Note: the PDK is modified. The flow below ran on IHP SG13G2 with a modified .lib file, in which the cells' delays, pin capacitances and power were randomly rescaled. The results are therefore not those of the original IHP SG13G2. The other PDK files (.lef, .gds, wire RC) are unchanged.

==> src/rtl/hamming_link_ctrl.sv <==
// (7,4) Hamming serial link controller: TX collect/encode/serialize, RX frame/decode/correct; HAMM_LOOPBACK_EN adds loopback.
// Latency: 4th TX bit accepted -> first line bit 2 cycles later; 7th RX bit -> dec_vld 2 cycles later.
// Backpressure: ser_rdy drops while the TX nibble hold is full; an unconsumed dec_data is overwritten and flags rx_ovf.
module hamming_link_ctrl #(
  parameter int CNT_W = 8
) (
  input  logic             clk,
  input  logic             rst_n,
`ifdef HAMM_LOOPBACK_EN
  input  logic             loopback,
`endif
  input  logic             ser_in,
  input  logic             ser_vld,
  output logic             ser_rdy,
  output logic             line_out,
  output logic             line_vld,
  output logic             line_sof,
  input  logic             line_in,
  input  logic             line_ivld,
  input  logic             line_isof,
  output logic [3:0]       dec_data,
  output logic             dec_vld,
  input  logic             dec_rdy,
  output logic [2:0]       err_idx,
  output logic             rx_ovf,
  output logic             sync_err,
  output logic [CNT_W-1:0] corr_cnt
);

  typedef struct packed {
    logic [3:0] data;
    logic [2:0] idx;
  } dec_t;

  typedef enum logic {TX_IDLE, TX_SHIFT} tx_state_t;
  typedef enum logic {RX_IDLE, RX_RECV} rx_state_t;

  function automatic logic [6:0] hamm_enc(input logic [3:0] d);
    logic p1, p2, p4;
    p1 = d[0] ^ d[1] ^ d[3];
    p2 = d[0] ^ d[2] ^ d[3];
    p4 = d[1] ^ d[2] ^ d[3];
    return {d[3], d[2], d[1], p4, d[0], p2, p1};
  endfunction

  // Only the data positions are ever corrected; parity bits are not delivered.
  function automatic dec_t hamm_dec(input logic [6:0] c);
    dec_t       r;
    logic [2:0] s;
    s[0] = c[0] ^ c[2] ^ c[4] ^ c[6];
    s[1] = c[1] ^ c[2] ^ c[5] ^ c[6];
    s[2] = c[3] ^ c[4] ^ c[5] ^ c[6];
    r.data[3] = c[6] ^ (s == 3'd7);
    r.data[2] = c[5] ^ (s == 3'd6);
    r.data[1] = c[4] ^ (s == 3'd5);
    r.data[0] = c[2] ^ (s == 3'd3);
    r.idx     = s;
    return r;
  endfunction

  // ---------------- TX collector ----------------
  logic [1:0] col_cnt;
  logic [2:0] col_sr;
  logic [3:0] hold_nib;
  logic       hold_full;
  logic       ser_acc;
  logic       hold_set;
  logic       hold_clr;
  tx_state_t  tx_state;
  logic [6:0] tx_sr;
  logic [2:0] tx_cnt;

  assign ser_rdy  = ~hold_full;
  assign ser_acc  = ser_vld & ser_rdy;
  assign hold_set = ser_acc & (col_cnt == 2'd3);
  assign hold_clr = hold_full & ((tx_state == TX_IDLE) | (tx_cnt == 3'd6));
  assign line_out = tx_sr[6];

  always_ff @(posedge clk or negedge rst_n) begin
    if (!rst_n) begin
      col_cnt   <= 2'd0;
      col_sr    <= 3'd0;
      hold_nib  <= 4'd0;
      hold_full <= 1'b0;
    end else begin
      if (ser_acc) begin
        col_cnt <= col_cnt + 2'd1;
        col_sr  <= {col_sr[1:0], ser_in};
      end
      if (hold_set) begin
        hold_nib  <= {col_sr, ser_in};
        hold_full <= 1'b1;
      end else if (hold_clr) begin
        hold_full <= 1'b0;
      end
    end
  end

  // ---------------- TX serializer FSM ----------------
  always_ff @(posedge clk or negedge rst_n) begin
    if (!rst_n) begin
      tx_state <= TX_IDLE;
      tx_sr    <= 7'd0;
      tx_cnt   <= 3'd0;
      line_vld <= 1'b0;
      line_sof <= 1'b0;
    end else begin
      case (tx_state)
        TX_IDLE: begin
          if (hold_full) begin
            tx_sr    <= hamm_enc(hold_nib);
            tx_cnt   <= 3'd0;
            line_vld <= 1'b1;
            line_sof <= 1'b1;
            tx_state <= TX_SHIFT;
          end
        end
        TX_SHIFT: begin
          if (tx_cnt == 3'd6) begin
            if (hold_full) begin
              // Next nibble already waiting: start its frame without an idle cycle.
              tx_sr    <= hamm_enc(hold_nib);
              tx_cnt   <= 3'd0;
              line_sof <= 1'b1;
            end else begin
              tx_sr    <= 7'd0;
              tx_cnt   <= 3'd0;
              line_vld <= 1'b0;
              line_sof <= 1'b0;
              tx_state <= TX_IDLE;
            end
          end else begin
            tx_sr    <= {tx_sr[5:0], 1'b0};
            tx_cnt   <= tx_cnt + 3'd1;
            line_sof <= 1'b0;
          end
        end
        default: tx_state <= TX_IDLE;
      endcase
    end
  end

  // ---------------- RX framer ----------------
  logic       rx_bit;
  logic       rx_vld;
  logic       rx_sof;
  rx_state_t  rx_state;
  logic [5:0] rx_sr;
  logic [2:0] rx_cnt;
  logic [6:0] rx_cw;
  logic       rx_done;
  dec_t       dec_nxt;

`ifdef HAMM_LOOPBACK_EN
  assign rx_bit = loopback ? line_out : line_in;
  assign rx_vld = loopback ? line_vld : line_ivld;
  assign rx_sof = loopback ? line_sof : line_isof;
`else
  assign rx_bit = line_in;
  assign rx_vld = line_ivld;
  assign rx_sof = line_isof;
`endif

  always_ff @(posedge clk or negedge rst_n) begin
    if (!rst_n) begin
      rx_state <= RX_IDLE;
      rx_sr    <= 6'd0;
      rx_cnt   <= 3'd0;
      rx_cw    <= 7'd0;
      rx_done  <= 1'b0;
      sync_err <= 1'b0;
    end else begin
      rx_done  <= 1'b0;
      sync_err <= 1'b0;
      if (rx_vld) begin
        if (rx_sof) begin
          // sof always restarts framing, dropping any partial frame.
          rx_sr    <= {5'd0, rx_bit};
          rx_cnt   <= 3'd1;
          rx_state <= RX_RECV;
        end else if (rx_state == RX_RECV) begin
          if (rx_cnt == 3'd6) begin
            rx_cw    <= {rx_sr, rx_bit};
            rx_done  <= 1'b1;
            rx_cnt   <= 3'd0;
            rx_state <= RX_IDLE;
          end else begin
            rx_sr  <= {rx_sr[4:0], rx_bit};
            rx_cnt <= rx_cnt + 3'd1;
          end
        end else begin
          sync_err <= 1'b1;
        end
      end
    end
  end

  // ---------------- RX decode / output hold ----------------
  assign dec_nxt = hamm_dec(rx_cw);

  always_ff @(posedge clk or negedge rst_n) begin
    if (!rst_n) begin
      dec_data <= 4'd0;
      err_idx  <= 3'd0;
      dec_vld  <= 1'b0;
      rx_ovf   <= 1'b0;
      corr_cnt <= '0;
    end else begin
      if (rx_done) begin
        dec_data <= dec_nxt.data;
        err_idx  <= dec_nxt.idx;
        dec_vld  <= 1'b1;
        if (dec_vld && !dec_rdy) rx_ovf <= 1'b1;
        if ((dec_nxt.idx != 3'd0) && (corr_cnt != '1)) corr_cnt <= corr_cnt + CNT_W'(1);
      end else if (dec_rdy) begin
        dec_vld <= 1'b0;
      end
    end
  end

endmodule
==> config.mk <==
export PLATFORM = ihp-sg13g2
export DESIGN_NAME = hamming_link_ctrl
export DESIGN_NICKNAME = d
export VERILOG_FILES = /design/src/rtl/hamming_link_ctrl.sv
export SDC_FILE = /design/constraint.sdc
export NUM_CORES = 1
export LEC_CHECK = 0
export BUFFER_PORTS_ARGS = -buffer_cell sg13g2_buf_2
export CAP_MARGIN = 5
export CORE_MARGIN = 20
export CORE_UTILIZATION = 62
export CTS_CLUSTER_DIAMETER = 120
export CTS_CLUSTER_SIZE = 5
export DETAILED_ROUTE_END_ITERATION = 6
export HOLD_SLACK_MARGIN = 0.1
export LIB_FILES = /design/modified/sg13g2_stdcell_typ_1p20V_25C.lib
export PLACE_DENSITY = 0.84
export SYNTH_ARGS = -nofsm -noshare
export SYNTH_HDL_FRONTEND = slang
export SYNTH_SLANG_ARGS = --single-unit
==> constraint.sdc <==
create_clock -name clk -period 2.7 [get_ports clk]
set_input_delay 0.54 -clock clk [delete_from_list [all_inputs] [get_ports clk]]
set_output_delay 0.54 -clock clk [all_outputs]
set_load 0.05 [all_outputs]
==> ihp-sg13g2_excerpts/config.mk <==
# From ihp-sg13g2/config.mk (excerpt)
# A value set with ?= is a default, which the design's own settings replace.
export DONT_USE_CELLS += \
sg13g2_lgcp_1 \
sg13g2_sighold \
sg13g2_slgcp_1 \
sg13g2_dfrbp_2
export MIN_ROUTING_LAYER    ?= Metal2
export MAX_ROUTING_LAYER    ?= Metal5
==> ihp-sg13g2_excerpts/tech.lef <==
# From ihp-sg13g2/lef/sg13g2_tech.lef (excerpt)
LAYER Metal1
  TYPE ROUTING ;
  DIRECTION HORIZONTAL ;
  PITCH 0.42 ;
  WIDTH 0.16 ;
END Metal1
LAYER Metal2
  TYPE ROUTING ;
  DIRECTION VERTICAL ;
  PITCH 0.48 ;
  WIDTH 0.20 ;
END Metal2
LAYER Metal3
  TYPE ROUTING ;
  DIRECTION HORIZONTAL ;
  PITCH 0.42 ;
  WIDTH 0.20 ;
END Metal3
LAYER Metal4
  TYPE ROUTING ;
  DIRECTION VERTICAL ;
  PITCH 0.48 ;
  WIDTH 0.20 ;
END Metal4
LAYER Metal5
  TYPE ROUTING ;
  DIRECTION HORIZONTAL ;
  PITCH 0.42 ;
  WIDTH 0.20 ;
END Metal5
# From ihp-sg13g2/lef/sg13g2_stdcell.lef (excerpt)
SITE CoreSite
  CLASS CORE ;
  SIZE 0.48 BY 3.78 ;
END CoreSite
==> ihp-sg13g2_excerpts/setRC.tcl <==
# From ihp-sg13g2/setRC.tcl (excerpt)
# Resistance in kohm and capacitance in pF, per um of wire. Final timing uses extracted values instead.
set_layer_rc -layer Metal2 -resistance 2.53519E-03 -capacitance 1.69121E-04
set_layer_rc -layer Metal3 -resistance 1.54329E-03 -capacitance 1.82832E-04
set_layer_rc -layer Metal4 -resistance 6.31424E-04 -capacitance 1.66454E-04
set_layer_rc -layer Metal5 -resistance 6.84051E-04 -capacitance 8.57431E-05
set_wire_rc -signal -resistance 2.07259E-03 -capacitance 1.73072E-04
set_wire_rc -clock -resistance 2.48603E-03 -capacitance 1.44812E-04
==> ihp-sg13g2_excerpts/modified/cells.lib <==
/* modified .lib (not the original values) */
/* Excerpt of the modified library that the flow read. Cells: for some kinds of gate, the type with
   the most instances after synthesis of run 1. Some cells of the worst setup path after synthesis
   of run 1 are included. Some of that path's arcs have their delay table, with only the index
   points near the path's slews and loads. Of an arc's conditions, only those that set its delay on
   the path are kept. The other tables are samples, cut to their first index points. Everything else
   is left out. */
/* /design/modified/sg13g2_stdcell_typ_1p20V_25C.lib (modified) */
library (sg13g2_stdcell_typ_1p20V_25C) {
  delay_model : table_lookup;
  capacitive_load_unit (1,pf);
  leakage_power_unit : "1pW";
  time_unit : "1ns";
  voltage_unit : "1V";
  nom_voltage : 1.2;
  power_lut_template (POWER_7x7ds1) {
    variable_1 : input_transition_time;
    variable_2 : total_output_net_capacitance;
  }
  lu_table_template (TIMING_DELAY_7x7ds1) {
    variable_1 : input_net_transition;
    variable_2 : total_output_net_capacitance;
  }
  power_lut_template (passive_POWER_7x1ds1) {
    variable_1 : input_transition_time;
  }
  cell (sg13g2_a21oi_1) {
    area : 9.072;
    cell_leakage_power : 163.702;
    pin (Y) {
      direction : "output";
      function : "!((A1*A2)+B1)";
      timing () {
        related_pin : "A1";
        timing_sense : negative_unate;
        timing_type : combinational;
        cell_rise (TIMING_DELAY_7x7ds1) {
          index_1 ("0.0186, 0.0966, 0.174");
          index_2 ("0.001, 0.0234, 0.039");
          values ( \
            "0.0539467, 0.205508, 0.309046", \
            "0.083545, 0.242836, 0.346862", \
            "0.0997471, 0.27422, 0.379569" \
          );
        }
      }
    }
    pin (A1) {
      direction : "input";
      capacitance : 0.0020796;
    }
    pin (A2) {
      direction : "input";
      capacitance : 0.00210415;
    }
    pin (B1) {
      direction : "input";
      capacitance : 0.00198602;
    }
  }
  cell (sg13g2_and2_1) {
    area : 9.072;
    cell_leakage_power : 178.893;
    pin (X) {
      direction : "output";
      function : "(A*B)";
    }
    pin (A) {
      direction : "input";
      capacitance : 0.00185607;
    }
    pin (B) {
      direction : "input";
      capacitance : 0.00185137;
    }
  }
  cell (sg13g2_and3_1) {
    area : 12.7008;
    pin (X) {
      direction : "output";
      function : "(A*B*C)";
      timing () {
        related_pin : "C";
        timing_sense : positive_unate;
        timing_type : combinational;
        cell_rise (TIMING_DELAY_7x7ds1) {
          index_1 ("0.0186, 0.0966");
          index_2 ("0.001, 0.0234");
          values ( \
            "0.101936, 0.176541", \
            "0.13068, 0.205931" \
          );
        }
      }
    }
    pin (A) {
      direction : "input";
      capacitance : 0.00185108;
    }
    pin (B) {
      direction : "input";
      capacitance : 0.00183552;
    }
    pin (C) {
      direction : "input";
      capacitance : 0.00184141;
    }
  }
  cell (sg13g2_buf_1) {
    area : 7.2576;
    cell_leakage_power : 156.65;
    pin (X) {
      direction : "output";
      function : "A";
      timing () {
        related_pin : "A";
        timing_sense : positive_unate;
        timing_type : combinational;
        cell_rise (TIMING_DELAY_7x7ds1) {
          index_1 ("0.0186, 0.0966, 0.174");
          index_2 ("0.001, 0.0234, 0.039");
          values ( \
            "0.0442338, 0.10263, 0.141413", \
            "0.0738471, 0.132813, 0.171659", \
            "0.0923713, 0.151993, 0.190765" \
          );
        }
      }
    }
    pin (A) {
      direction : "input";
      capacitance : 0.00205968;
    }
  }
  cell (sg13g2_dfrbpq_1) {
    area : 48.9888;
    cell_leakage_power : 903.613;
    pin (Q) {
      direction : "output";
      function : "IQ";
      timing () {
        related_pin : "CLK";
        timing_sense : non_unate;
        timing_type : rising_edge;
        cell_rise (TIMING_DELAY_7x7ds1) {
          index_1 ("0.0186, 0.0966, 0.174");
          index_2 ("0.001, 0.0234, 0.039");
          values ( \
            "0.135991, 0.192754, 0.230439", \
            "0.168678, 0.225941, 0.263727", \
            "0.19101, 0.248168, 0.285944" \
          );
        }
      }
    }
    pin (CLK) {
      direction : "input";
      capacitance : 0.00229883;
      internal_power () {
        rise_power (passive_POWER_7x1ds1) {
          index_1 ("0.0186, 0.0966");
          values ( \
            "0.0117096, 0.0113001" \
          );
        }
      }
    }
    pin (D) {
      direction : "input";
      capacitance : 0.00117828;
    }
    pin (RESET_B) {
      direction : "input";
      capacitance : 0.00422193;
    }
    ff (IQ,IQN) {
      clear : "RESET_B'";
      clocked_on : "CLK";
      next_state : "D";
    }
  }
  cell (sg13g2_inv_1) {
    area : 5.4432;
    cell_leakage_power : 116.556;
    pin (Y) {
      direction : "output";
      function : "!(A)";
      timing () {
        related_pin : "A";
        timing_sense : negative_unate;
        timing_type : combinational;
        cell_rise (TIMING_DELAY_7x7ds1) {
          index_1 ("0.0186, 0.0966");
          index_2 ("0.001, 0.0234, 0.039");
          values ( \
            "0.0205647, 0.0848969, 0.128137", \
            "0.0398334, 0.127379, 0.172342" \
          );
        }
      }
    }
    pin (A) {
      direction : "input";
      capacitance : 0.00206456;
    }
  }
  cell (sg13g2_mux2_1) {
    area : 18.144;
    cell_leakage_power : 480.361;
    pin (X) {
      direction : "output";
      function : "(!S*A0)+(S*A1)";
      timing () {
        related_pin : "S";
        timing_sense : negative_unate;
        timing_type : combinational;
        when : "(A0 * !A1)";
        cell_fall (TIMING_DELAY_7x7ds1) {
          index_1 ("0.0186, 0.0966, 0.174");
          index_2 ("0.001, 0.0234");
          values ( \
            "0.144151, 0.212871", \
            "0.178872, 0.247517", \
            "0.200997, 0.269519" \
          );
        }
      }
      internal_power () {
        related_pin : "S";
        rise_power (POWER_7x7ds1) {
          index_1 ("0.0186, 0.0966");
          index_2 ("0.001, 0.0234");
          values ( \
            "0.014069, 0.0146589", \
            "0.0139274, 0.0144874" \
          );
        }
      }
    }
    pin (A0) {
      direction : "input";
      capacitance : 0.00261372;
    }
    pin (A1) {
      direction : "input";
      capacitance : 0.00271153;
    }
    pin (S) {
      direction : "input";
      capacitance : 0.00474729;
    }
  }
  cell (sg13g2_nand2_1) {
    area : 7.2576;
    cell_leakage_power : 97.4947;
    pin (Y) {
      direction : "output";
      function : "!(A*B)";
      timing () {
        related_pin : "A";
        timing_sense : negative_unate;
        timing_type : combinational;
        cell_rise (TIMING_DELAY_7x7ds1) {
          index_1 ("0.0186, 0.0966, 0.174");
          index_2 ("0.001, 0.0234, 0.039");
          values ( \
            "0.0174929, 0.0668824, 0.100174", \
            "0.0336533, 0.099725, 0.134204", \
            "0.0417181, 0.125747, 0.164344" \
          );
        }
      }
    }
    pin (A) {
      direction : "input";
      capacitance : 0.00282821;
    }
    pin (B) {
      direction : "input";
      capacitance : 0.00291856;
    }
  }
  cell (sg13g2_nor2_1) {
    area : 7.2576;
    cell_leakage_power : 109.459;
    pin (Y) {
      direction : "output";
      function : "!(A+B)";
    }
    pin (A) {
      direction : "input";
      capacitance : 0.00212848;
    }
    pin (B) {
      direction : "input";
      capacitance : 0.00204334;
    }
  }
  cell (sg13g2_nor2b_1) {
    area : 9.072;
    pin (Y) {
      direction : "output";
      function : "!(A+!B_N)";
      timing () {
        related_pin : "B_N";
        timing_sense : positive_unate;
        timing_type : combinational;
        cell_rise (TIMING_DELAY_7x7ds1) {
          index_1 ("0.0186, 0.0966");
          index_2 ("0.001, 0.0234, 0.039");
          values ( \
            "0.0862687, 0.243839, 0.351593", \
            "0.126515, 0.284382, 0.392467" \
          );
        }
      }
    }
    pin (A) {
      direction : "input";
      capacitance : 0.00204644;
    }
    pin (B_N) {
      direction : "input";
      capacitance : 0.00158615;
    }
  }
  cell (sg13g2_o21ai_1) {
    area : 9.072;
    cell_leakage_power : 151.968;
    pin (Y) {
      direction : "output";
      function : "!((A1+A2)*B1)";
      timing () {
        related_pin : "A1";
        timing_sense : negative_unate;
        timing_type : combinational;
        cell_rise (TIMING_DELAY_7x7ds1) {
          index_1 ("0.0186, 0.0966");
          index_2 ("0.001, 0.0234, 0.039");
          values ( \
            "0.051468, 0.172193, 0.254858", \
            "0.0734182, 0.197145, 0.280027" \
          );
        }
      }
    }
    pin (A1) {
      direction : "input";
      capacitance : 0.00246123;
    }
    pin (A2) {
      direction : "input";
      capacitance : 0.00243864;
    }
    pin (B1) {
      direction : "input";
      capacitance : 0.00234303;
    }
  }
  cell (sg13g2_or2_1) {
    area : 9.072;
    cell_leakage_power : 130.98;
    pin (X) {
      direction : "output";
      function : "(A+B)";
      timing () {
        related_pin : "A";
        timing_sense : positive_unate;
        timing_type : combinational;
        cell_rise (TIMING_DELAY_7x7ds1) {
          index_1 ("0.0186, 0.0966, 0.174");
          index_2 ("0.001, 0.0234");
          values ( \
            "0.045657, 0.0990962", \
            "0.0757596, 0.129623", \
            "0.0951726, 0.14974" \
          );
        }
      }
    }
    pin (A) {
      direction : "input";
      capacitance : 0.00229594;
    }
    pin (B) {
      direction : "input";
      capacitance : 0.00213632;
    }
  }
  cell (sg13g2_xnor2_1) {
    area : 14.5152;
    cell_leakage_power : 387.586;
    pin (Y) {
      direction : "output";
      function : "!(A^B)";
      timing () {
        related_pin : "A";
        timing_sense : non_unate;
        timing_type : combinational;
        cell_rise (TIMING_DELAY_7x7ds1) {
          index_1 ("0.0186, 0.0966");
          index_2 ("0.001, 0.0234");
          values ( \
            "0.0538521, 0.184551", \
            "0.0811184, 0.216397" \
          );
        }
      }
      internal_power () {
        related_pin : "B";
        rise_power (POWER_7x7ds1) {
          index_1 ("0.0186, 0.0966, 0.174");
          index_2 ("0.001, 0.0234, 0.039");
          values ( \
            "0.00898877, 0.00895141, 0.00874748", \
            "0.00860774, 0.00878589, 0.0087426", \
            "0.00861405, 0.00880164, 0.0087395" \
          );
        }
      }
    }
    pin (A) {
      direction : "input";
      capacitance : 0.00545314;
    }
    pin (B) {
      direction : "input";
      capacitance : 0.00493566;
    }
  }
}
The following results are with the modified .lib, not the original.
# Word-level counts from Yosys, hierarchy flattened
# Cells that the tools add are included.
# totals
register_bits	59
latchBits	0
ramBits	0
rom_bits	0
inputBits	8
out_inout_bits	22
wordCells	111
memories	0
# classes
addsub	4
mul	0
n_div	0
magnitude_cmp	0
n_eq_ne	12
shifts	0
muxes	36
n_bitwise	26
n_reduce_logical	13
# op_table
op	count
$mux W7	3
$mux W1	20
$xor A1 B1 Y1	19
$mux W6	3
$eq A3 B3 Y1 const B	5
$mux W3	5
$pmux W7 S2	1
$add A8 B1 Y8 const B	1
$ne A8 B8 Y1 const B	1
$add A3 B1 Y3 const B	2
$ne A2 B2 Y1 const B	3
$pmux W1 S2	3
$pmux W3 S2	1
$reduce_and A2 Y1	3
$reduce_and A3 Y1	2
$reduce_bool A2 Y1	3
$reduce_and A4 Y1	1
$and A1 B1 Y1	3
$eq A3 B2 Y1 const B	1
$not A1 Y1	3
$reduce_bool A3 Y1	1
$add A2 B1 Y2 const B	1
$eq A2 B2 Y1 const B	1
$logic_and A1 B1 Y1	2
3 further kinds	3

# Longest topological paths before layout
# Gate-level depths: netlist of run 1.
# logic_depth
word_depth	6
depth_mapped	6
depth_no_buf	5

# Worst setup path after synthesis of run 1
# No wires, ideal clock.
# synth_path
kind	input to register
from	input port ser_vld
to	register hold_nib[1]
setup_time_ns	0.106
arrival_time_ns	1.157
required_ns	2.594
slack_ns	1.437
cell_stages	5
n_path_buf	2
path_cell_list	nor2b_1 > buf_1 > and3_1 > buf_1 > mux2_1
# synth_between
elab_chain_len	2
# synth_lines
item	line_no	text
start, declared	13	input logic ser_vld,
$and A1 B1 Y1	74	assign ser_acc = ser_vld & ser_rdy;
$and A1 B1 Y1	75	assign hold_set = ser_acc & (col_cnt == 2'd3);
end signal, assigned	91	hold_nib <= {col_sr, ser_in};
end, declared	64	logic [3:0] hold_nib;
# No other way between the ends.
# A chain may end at the register's enable or synchronous reset.

# Worst setup path in the final report of run 1
# layout_path
from	input port line_ivld
to	register rx_cw[6]
# layout_between
elab_chain_len	1
# layout_lines
item	line_no	text
start, declared	19	input logic line_ivld,
$reduce_and A4 Y1 (no line)	-	
end signal, assigned	183	rx_cw <= {rx_sr, rx_bit};
end, declared	150	logic [6:0] rx_cw;
# No other way between the ends.

# Use of the excerpt's cells after synthesis of run 1
# synth_cell_usage
lib_cell	count	total_area_um2
dfrbpq_1	59	2890.3
nand2_1	26	188.7
o21ai_1	20	181.4
inv_1	19	103.4
xnor2_1	18	261.3
mux2_1	15	272.2
a21oi_1	14	127.0
nor2_1	11	79.8
buf_1	6	43.5
and2_1	4	36.3
nor2b_1	4	36.3
and3_1	3	38.1
or2_1	1	9.1
types not in the excerpt (12)	50	558.5
all cells	250	4825.9

# Worst setup path after synthesis of run 1, arc by arc
# No wires, ideal clock.
# synth_launch
kind	input to register
input_arrival_ns	0.5400
# synth_path_arcs
lib_cell	arc	edge_in_out	input_transition_ns	fanout	load_pF	cell_delay_ns
nor2b_1	B_N->Y	rise->rise	0.0000	1	0.0021	0.0843
buf_1	A->X	rise->rise	0.0515	6	0.0244	0.1177
and3_1	C->X	rise->rise	0.0958	1	0.0021	0.1340
buf_1	A->X	rise->rise	0.0291	7	0.0227	0.1048
mux2_1	S->X	rise->fall	0.0897	1	0.0012	0.1764
# synth_path_end
arrival_time_ns	1.1572
required_ns	2.5938
slack_ns	1.4367

The following results are with the modified .lib, not the original.
==> results.py, run 1 <==
metrics = {
    "die": {
        "start_util": 0.6607,
        "ios": 30,
        "fp-row-count": 22,
        "tap-cell-count": 0,
        "die_x_um": 128.2,
        "die_h_um": 128.2,
        "core-area_um2": 7305,
        "die_area_um2": 16440,
    },
    "routing": {
        "wl_per_cell_um": 21.83,
        "drt_iter0_markers": 56,
        "routed_wl_um": 6659,
        "avgViaCountPerCell": 6.125,
        "dr_total_vias": 1868,
        "drc": 0,
        "ant_nets": 0,
        "dr.pass1.iters": 4,
    },
    "logic_synthesis": {
        "yosys_warnings": 1,
        "netlist.top_cell.by_area": "dfrbpq_1",
        "yosysSeqAreaShare": 0.5989,
        "netlist.area_leader.share": 0.5989,
        "ys_seq_elements": 59,
        "syn_nets": 258,
        "synthFlopType": "dfrbpq_1",
        "yosys.cell_count.top_type": "dfrbpq_1",
        "ys_types": 25,
        "synthTopCellsByArea": "dfrbpq_1 60%, mux2_1 5.6%, xnor2_1 5.4%",
        "synth_common_cells": "59 x dfrbpq_1, 26 x nand2_1, 20 x o21ai_1",
        "avgSynthCellArea_um2": 19.31,
        "postSynthCellCount": 250,
        "synth.cell_area_um2": 4826,
    },
    "timing": {
        "finalSetupViolations": 0,
        "timing.final.crit_period_ns": 1.271,
        "fin_tns_setup_ns": 0,
        "drv_fanout": 1,
        "fin_worst_skew_ns": 0.003769,
        "max_slew_margin": 0.8101,
        "fin_crit_sh": 0.4707,
        "clock.fmax_mhz": 786.9,
        "drv_slew": 0,
        "hold_violations": 0,
        "rsz0062_at_grt": "false",
        "max_slew.worst_pin.slew_ns": 0.4761,
    },
    "clock_tree": {
        "cts_num_sinks": 59,
        "cts_tree": "built",
        "path_clk_slew_ns": 0.03,
        "insertion_delay_ns": 0.27,
        "ctsLongestPathBuffers": 2,
        "cts_setup_buffers": 0,
        "ctsResizeCount": 0,
        "hold_buffers": 0,
        "cts-root-buf": "buf_4",
        "htree_num_levels": 4,
        "cts_buffers": 17,
    },
    "global_routing": {
        "track_usage": 0.06159,
        "grt_pass1_wl_um": 11090,
        "antenna_found_initial": 0,
        "grt-ovfl-total": 0,
        "grt_pass1_vias": 1855,
        "grt_max_degree": 17,
    },
    "critical_path": {
        "setup.worst_path.start_class": "primary input",
        "endpoint_kind": "register",
        "arrival_ns": 1.44,
        "cp_top_family": "simple AND/OR/NAND/NOR gates",
        "path_buf_inv": 1,
        "path_cells": "buf_2 -> nand2_1 -> nor2_1 -> nor2b_1 -> mux2_2",
        "path_class": "in2reg",
        "crit_required_ns": 2.87,
        "max_stage_delay_ns": 0.44,
        "worst_path_max_delay_cell": "nor2b_1",
        "crit_fanout": 8,
    },
    "power_and_ir_drop": {
        "ir_worst_vdd_v": 0.004021,
        "powerDensity_nw_per_um2": 569.0,
        "leakagePower_uw": 0.2410,
        "power_uw": 3156,
    },
    "job": {
        "maxCapViolCount": 0,
    },
    "run_status": {
        "status": "finished, violations left",
        "violations": "max-fanout violations",
    },
    "final_layout": {
        "nNetsFinal": 310,
        "area.growth.synth_to_final_pct": 14.92,
        "fin_util": 0.7593,
        "final.fill_count": 287,
        "layout-drive-gt1-share": 0.1738,
        "num_antenna_cells": 0,
        "regArea_um2": 2890,
        "multi_input_comb_area_um2": 1765,
    },
    "placement": {
        "place_congestion": 0.4849,
        "hpwl_um": 5013,
        "portBuffers": 29,
    },
    "hold_path": {
        "hp-class": "reg2reg",
    },
}
-- path summary, 6_finish.rpt --
kind                       cells after the start           to  slack, ns      start
min in group asynchronous                      1     rx_sr[2]       0.46      rst_n
min reg2reg                                    2     tx_sr[0]       0.23   tx_sr[0]
max                                            5     rx_cw[6]       1.43  line_ivld
min                                            2     tx_sr[0]       0.23   tx_sr[0]
max reg2reg                                    5  corr_cnt[7]       1.49   rx_cw[6]
max in group asynchronous                      4  corr_cnt[2]       1.66      rst_n
-- cells by family (layout without fill, tap and decap cells) --
| kind of cell | after synthesis | in the layout | share of synthesized area |
|---|---|---|---|
| buf+inv | 27 | 82 | 0.03534 |
| simple gates | 74 | 74 | 0.1305 |
| mux | 16 | 16 | 0.06053 |
| flops | 59 | 59 | 0.5989 |
| xor+xnor | 25 | 25 | 0.07519 |
| compound gates | 49 | 49 | 0.09955 |
-- cell type report --
class / instances / share of cell area
Multi-Input combinational cell: 164 / 0.3183
Timing Repair Buffer: 41 / 0.06313
Sequential cell: 59 / 0.5211
Inverter: 19 / 0.01865
Clock buffer: 22 / 0.07884
-- report_power, final --
part | internal (µW) | total [µW] | switching (µW)
Combinational | 261 | 488 | 228
Sequential | 1540 | 1630 | 94.2
Clock | 821 | 1040 | 215
Total | 2620 | 3160 | 536
-- registers in the layout, indices dropped and copies added, names as in the netlist --
signal / flops
err_idx: 3
rx_sr: 6
sync_err: 1
hold_full: 1
dec_vld: 1
tx_sr: 7
tx_cnt: 3
col_cnt: 2
line_vld: 1
rx_done: 1
hold_nib: 4
rx_state: 1
rx_cw: 7
rx_ovf: 1
line_sof: 1
tx_state: 1
col_sr: 3
dec_data: 4
corr_cnt: 8
rx_cnt: 3
-- stage by stage --
| step | instances | setup slack [ns] | hold slack, ns | area (µm²) |
|---|---|---|---|---|
| after floorplan | 250 | 1.437 | 0.2121 | 4826 |
| after global placement | 283 | 1.196 | 0.2212 | 5109 |
| after detailed placement | 283 | 1.143 | 0.2211 | 5109 |
| after CTS | 305 | 1.425 | 0.2253 | 5547 |
| after global routing | 305 | 1.374 | 0.2411 | 5547 |
| final | 305 | 1.429 | 0.2269 | 5547 |
-- layer usage --
metal	up-vias	track usage	wire, µm
Metal2	842	0.1551	3509
Metal4	0	0	106
Metal1	1006	-	-
Metal5	-	0	0
Metal3	20	0.09815	3043
-- worst reg2reg max path: cells and delay by family (launching register included) --
family / cells / stage delay [ns]
AOI/OAI and AO/OA: 2 / 0.35
DFF: 1 / 0.19
xor gates and xnor gates: 1 / 0.26
and+or+nand+nor: 2 / 0.30
-- cells in the final DEF (no fill, tap or decap) --
cell	count
a21o_1	5
a21oi_1	14
a22oi_1	10
and2_1	4
and3_1	3
and4_1	1
buf_1	12
buf_2	34
buf_4	1
buf_8	16
dfrbpq_1	59
inv_1	19
mux2_1	15
mux2_2	1
nand2_1	26
nand2b_1	6
nand3_1	8
nand4_1	4
nor2_1	11
nor2_2	1
nor2b_1	4
nor3_1	5
o21ai_1	20
or2_1	1
xnor2_1	18
xor2_1	7
Note: power is estimated with default switching activity, not from simulation.
==> run 2, diff against run 1 <==
Settings changed: CORE_UTILIZATION 62 to 52, PLACE_DENSITY 0.84 to 0.74.
Clock period 2.7 ns to 1.1 ns, I/O delays scaled along.
The following results are with the modified .lib, not the original.
==> run 2 against run 1 <==
Total power rose by 150%. Core utilization is 9.9 points lower. First-iteration DRC count increased by 91%. Combinational power rose to 2.6 times the previous value. Via count rose by 0.70%. Largest cell class unchanged. Worst hold slack worse by 0.089 ns. Final area is 3.6% higher. The flow still finishes with violations (max-fanout violations). Critical endpoint is now dec_data[2]. Global-route usage down 0.43 points.
==> results.py, run 2 (same netlist as run 1, synthesis figures left out) <==
metrics = {
    "critical_path": {
        "reg2reg_to": "dec_data[2]",
        "crit_fanout": 4,
        "endpoint_kind": "register",
        "reg2reg_setup_slack_ns": 0.06,
        "rr_worst_depth": 6,
        "setup.worst_path.start_class": "register",
        "crit_required_ns": 1.26,
        "rr_startpoint": "rx_cw[4]",
        "path_class": "reg2reg",
        "arrival_ns": 1.20,
    },
    "job": {
        "maxCapViolCount": 0,
    },
    "power_and_ir_drop": {
        "p_sw_frac": 0.1684,
        "ir_worst_vdd_v": 0.01402,
        "p_int_uw": 6488,
        "p_clk_frac": 0.325,
        "pwr-share-seq": 0.513,
        "leakagePower_uw": 0.3524,
        "power_uw": 7802,
        "p_sw_uw": 1314,
        "powerDensity_nw_per_um2": 1357,
        "pwr-share-comb": 0.162,
    },
    "die": {
        "fp-row-count": 24,
        "die_x_um": 136.3,
        "die_area_um2": 18590,
        "die_h_um": 136.3,
        "start_util": 0.5542,
        "ios": 30,
        "core-area_um2": 8709,
        "tap-cell-count": 0,
    },
    "routing": {
        "wl_metal2_um": 3940,
        "drc": 0,
        "drt_iter0_markers": 107,
        "wl_per_cell_um": 22.23,
        "top_layer_used": "Metal4",
        "dr_total_vias": 1881,
        "routed_wl_um": 7202,
        "dr.pass1.iters": 4,
        "wl_metal3_um": 3168,
        "avgViaCountPerCell": 5.806,
        "ant_nets": 0,
        "dr_wl_metal4_um": 92,
    },
    "clock_tree": {
        "path_clk_slew_ns": 0.03,
        "insertion_delay_ns": 0.27,
        "ctsLongestPathBuffers": 2,
        "cts_tree": "built",
        "cts_num_sinks": 59,
        "cts_buffers": 17,
        "htree_num_levels": 4,
        "cts-root-buf": "buf_4",
    },
    "final_layout": {
        "final_common_cell": "dfrbpq_1",
        "mostFrequentLayoutCells": "59 x dfrbpq_1, 39 x buf_2, 26 x nand2_1",
        "num_antenna_cells": 0,
        "regMostFlops": "corr_cnt",
        "nNetsFinal": 329,
        "fin_util": 0.6600,
        "area.growth.synth_to_final_pct": 19.10,
        "reg_top3": "corr_cnt (8), rx_cw (7), tx_sr (7)",
        "regArea_um2": 2890,
        "final.fill_count": 420,
        "layout-drive-gt1-share": 0.1914,
        "multi_input_comb_area_um2": 1778,
        "final_cells": 324,
        "largest_reg_flops": 8,
    },
    "timing": {
        "max_slew_margin": 0.8790,
        "drv_fanout": 1,
        "drv_slew": 0,
        "fin_crit_sh": 0.9460,
        "max_slew.worst_pin.slew_ns": 0.3035,
        "finalSetupViolations": 0,
        "clock.fmax_mhz": 960.9,
        "hold_violations": 0,
        "fin_worst_skew_ns": 0.003306,
        "timing.final.crit_period_ns": 1.041,
    },
    "hold_path": {
        "holdPathEnd": "rx_cnt[0]",
        "hold_depth": 3,
        "hp-start": "line_ivld",
        "hp-class": "in2reg",
    },
    "placement": {
        "hpwl_um": 5198,
        "portBuffers": 29,
        "place_inst": 293,
        "place_congestion": 0.4865,
    },
    "global_routing": {
        "track_usage": 0.05725,
        "grt-ovfl-total": 0,
        "grt_pass1_wl_um": 11550,
        "grt_max_degree": 17,
        "grt_pass1_vias": 1924,
        "antenna_found_initial": 0,
    },
    "run_status": {
        "status": "finished, violations left",
        "violations": "max-fanout violations",
    },
}
==> run 2: cell types whose count changed in the layout (fill, tap and decap cells not counted), sizes merged <==
cell / change
buf: +17
dlygate4sd3: +2
==> run 2: area by class of cell <==
class                           instances  area share
Inverter                               19     0.01799
Sequential cell                        59      0.5028
Multi-Input combinational cell        164      0.3093
Timing Repair Buffer                   60     0.09375
Clock buffer                           22     0.07607
==> run 2: timing repair <==
action / 4_1_cts / 5_1_grt
setup endpoints to repair: 0 / 9
setup buffers: 0 / 7
hold buffers: 2 / 0
endpoints found under the hold margin: 4 / 0
resized for setup: 0 / 4
==> run 2: stage by stage <==
step	setup slack [ns]	hold WS [ns]	cell area, µm²	TNS, ns
floorplan	0.08039	0.2121	4826	0
global placement	0.07133	0.2215	5209	0
detailed placement	0.007936	0.2286	5209	0
CTS	0.009535	0.1288	5679	0
global route	-0.001648	0.1150	5748	-0.001648
finish	0.05935	0.1377	5748	0
==> run 2: worst max path at each step <==
stage | from | to | cells past startpoint
floorplan | corr_cnt[2] | corr_cnt[5] | 5
detailed placement | rx_cw[6] | dec_data[0] | 6
global placement | rx_cw[6] | dec_data[3] | 5
finish | rx_cw[4] | dec_data[2] | 6
global route | rx_cw[2] | dec_data[3] | 5
CTS | rx_cw[6] | dec_data[0] | 6
==> run 2: per-layer routing <==
layer | track usage | up-vias
Metal5 | 0 | -
Metal4 | 0 | 0
Metal3 | 0.09434 | 25
Metal1 | - | 1039
Metal2 | 0.1399 | 817
==> run 2: power by group through the flow <==
stage,logic [µW],registers [µW],clock network (µW)
global route,1370,4060,2670
floorplan,788,4120,0
finish,1260,4010,2530
detailed placement,1220,4040,0
global placement,1190,4020,0
CTS,1240,4010,2570
==> run 2: critical path, stage by stage (launching register included) <==
cell and delay, ns:
dfrbpq_1 0.20, xnor2_1 0.16, buf_1 0.12, xor2_1 0.14, nand3_1 0.09, xor2_1 0.11, a21oi_2 0.10
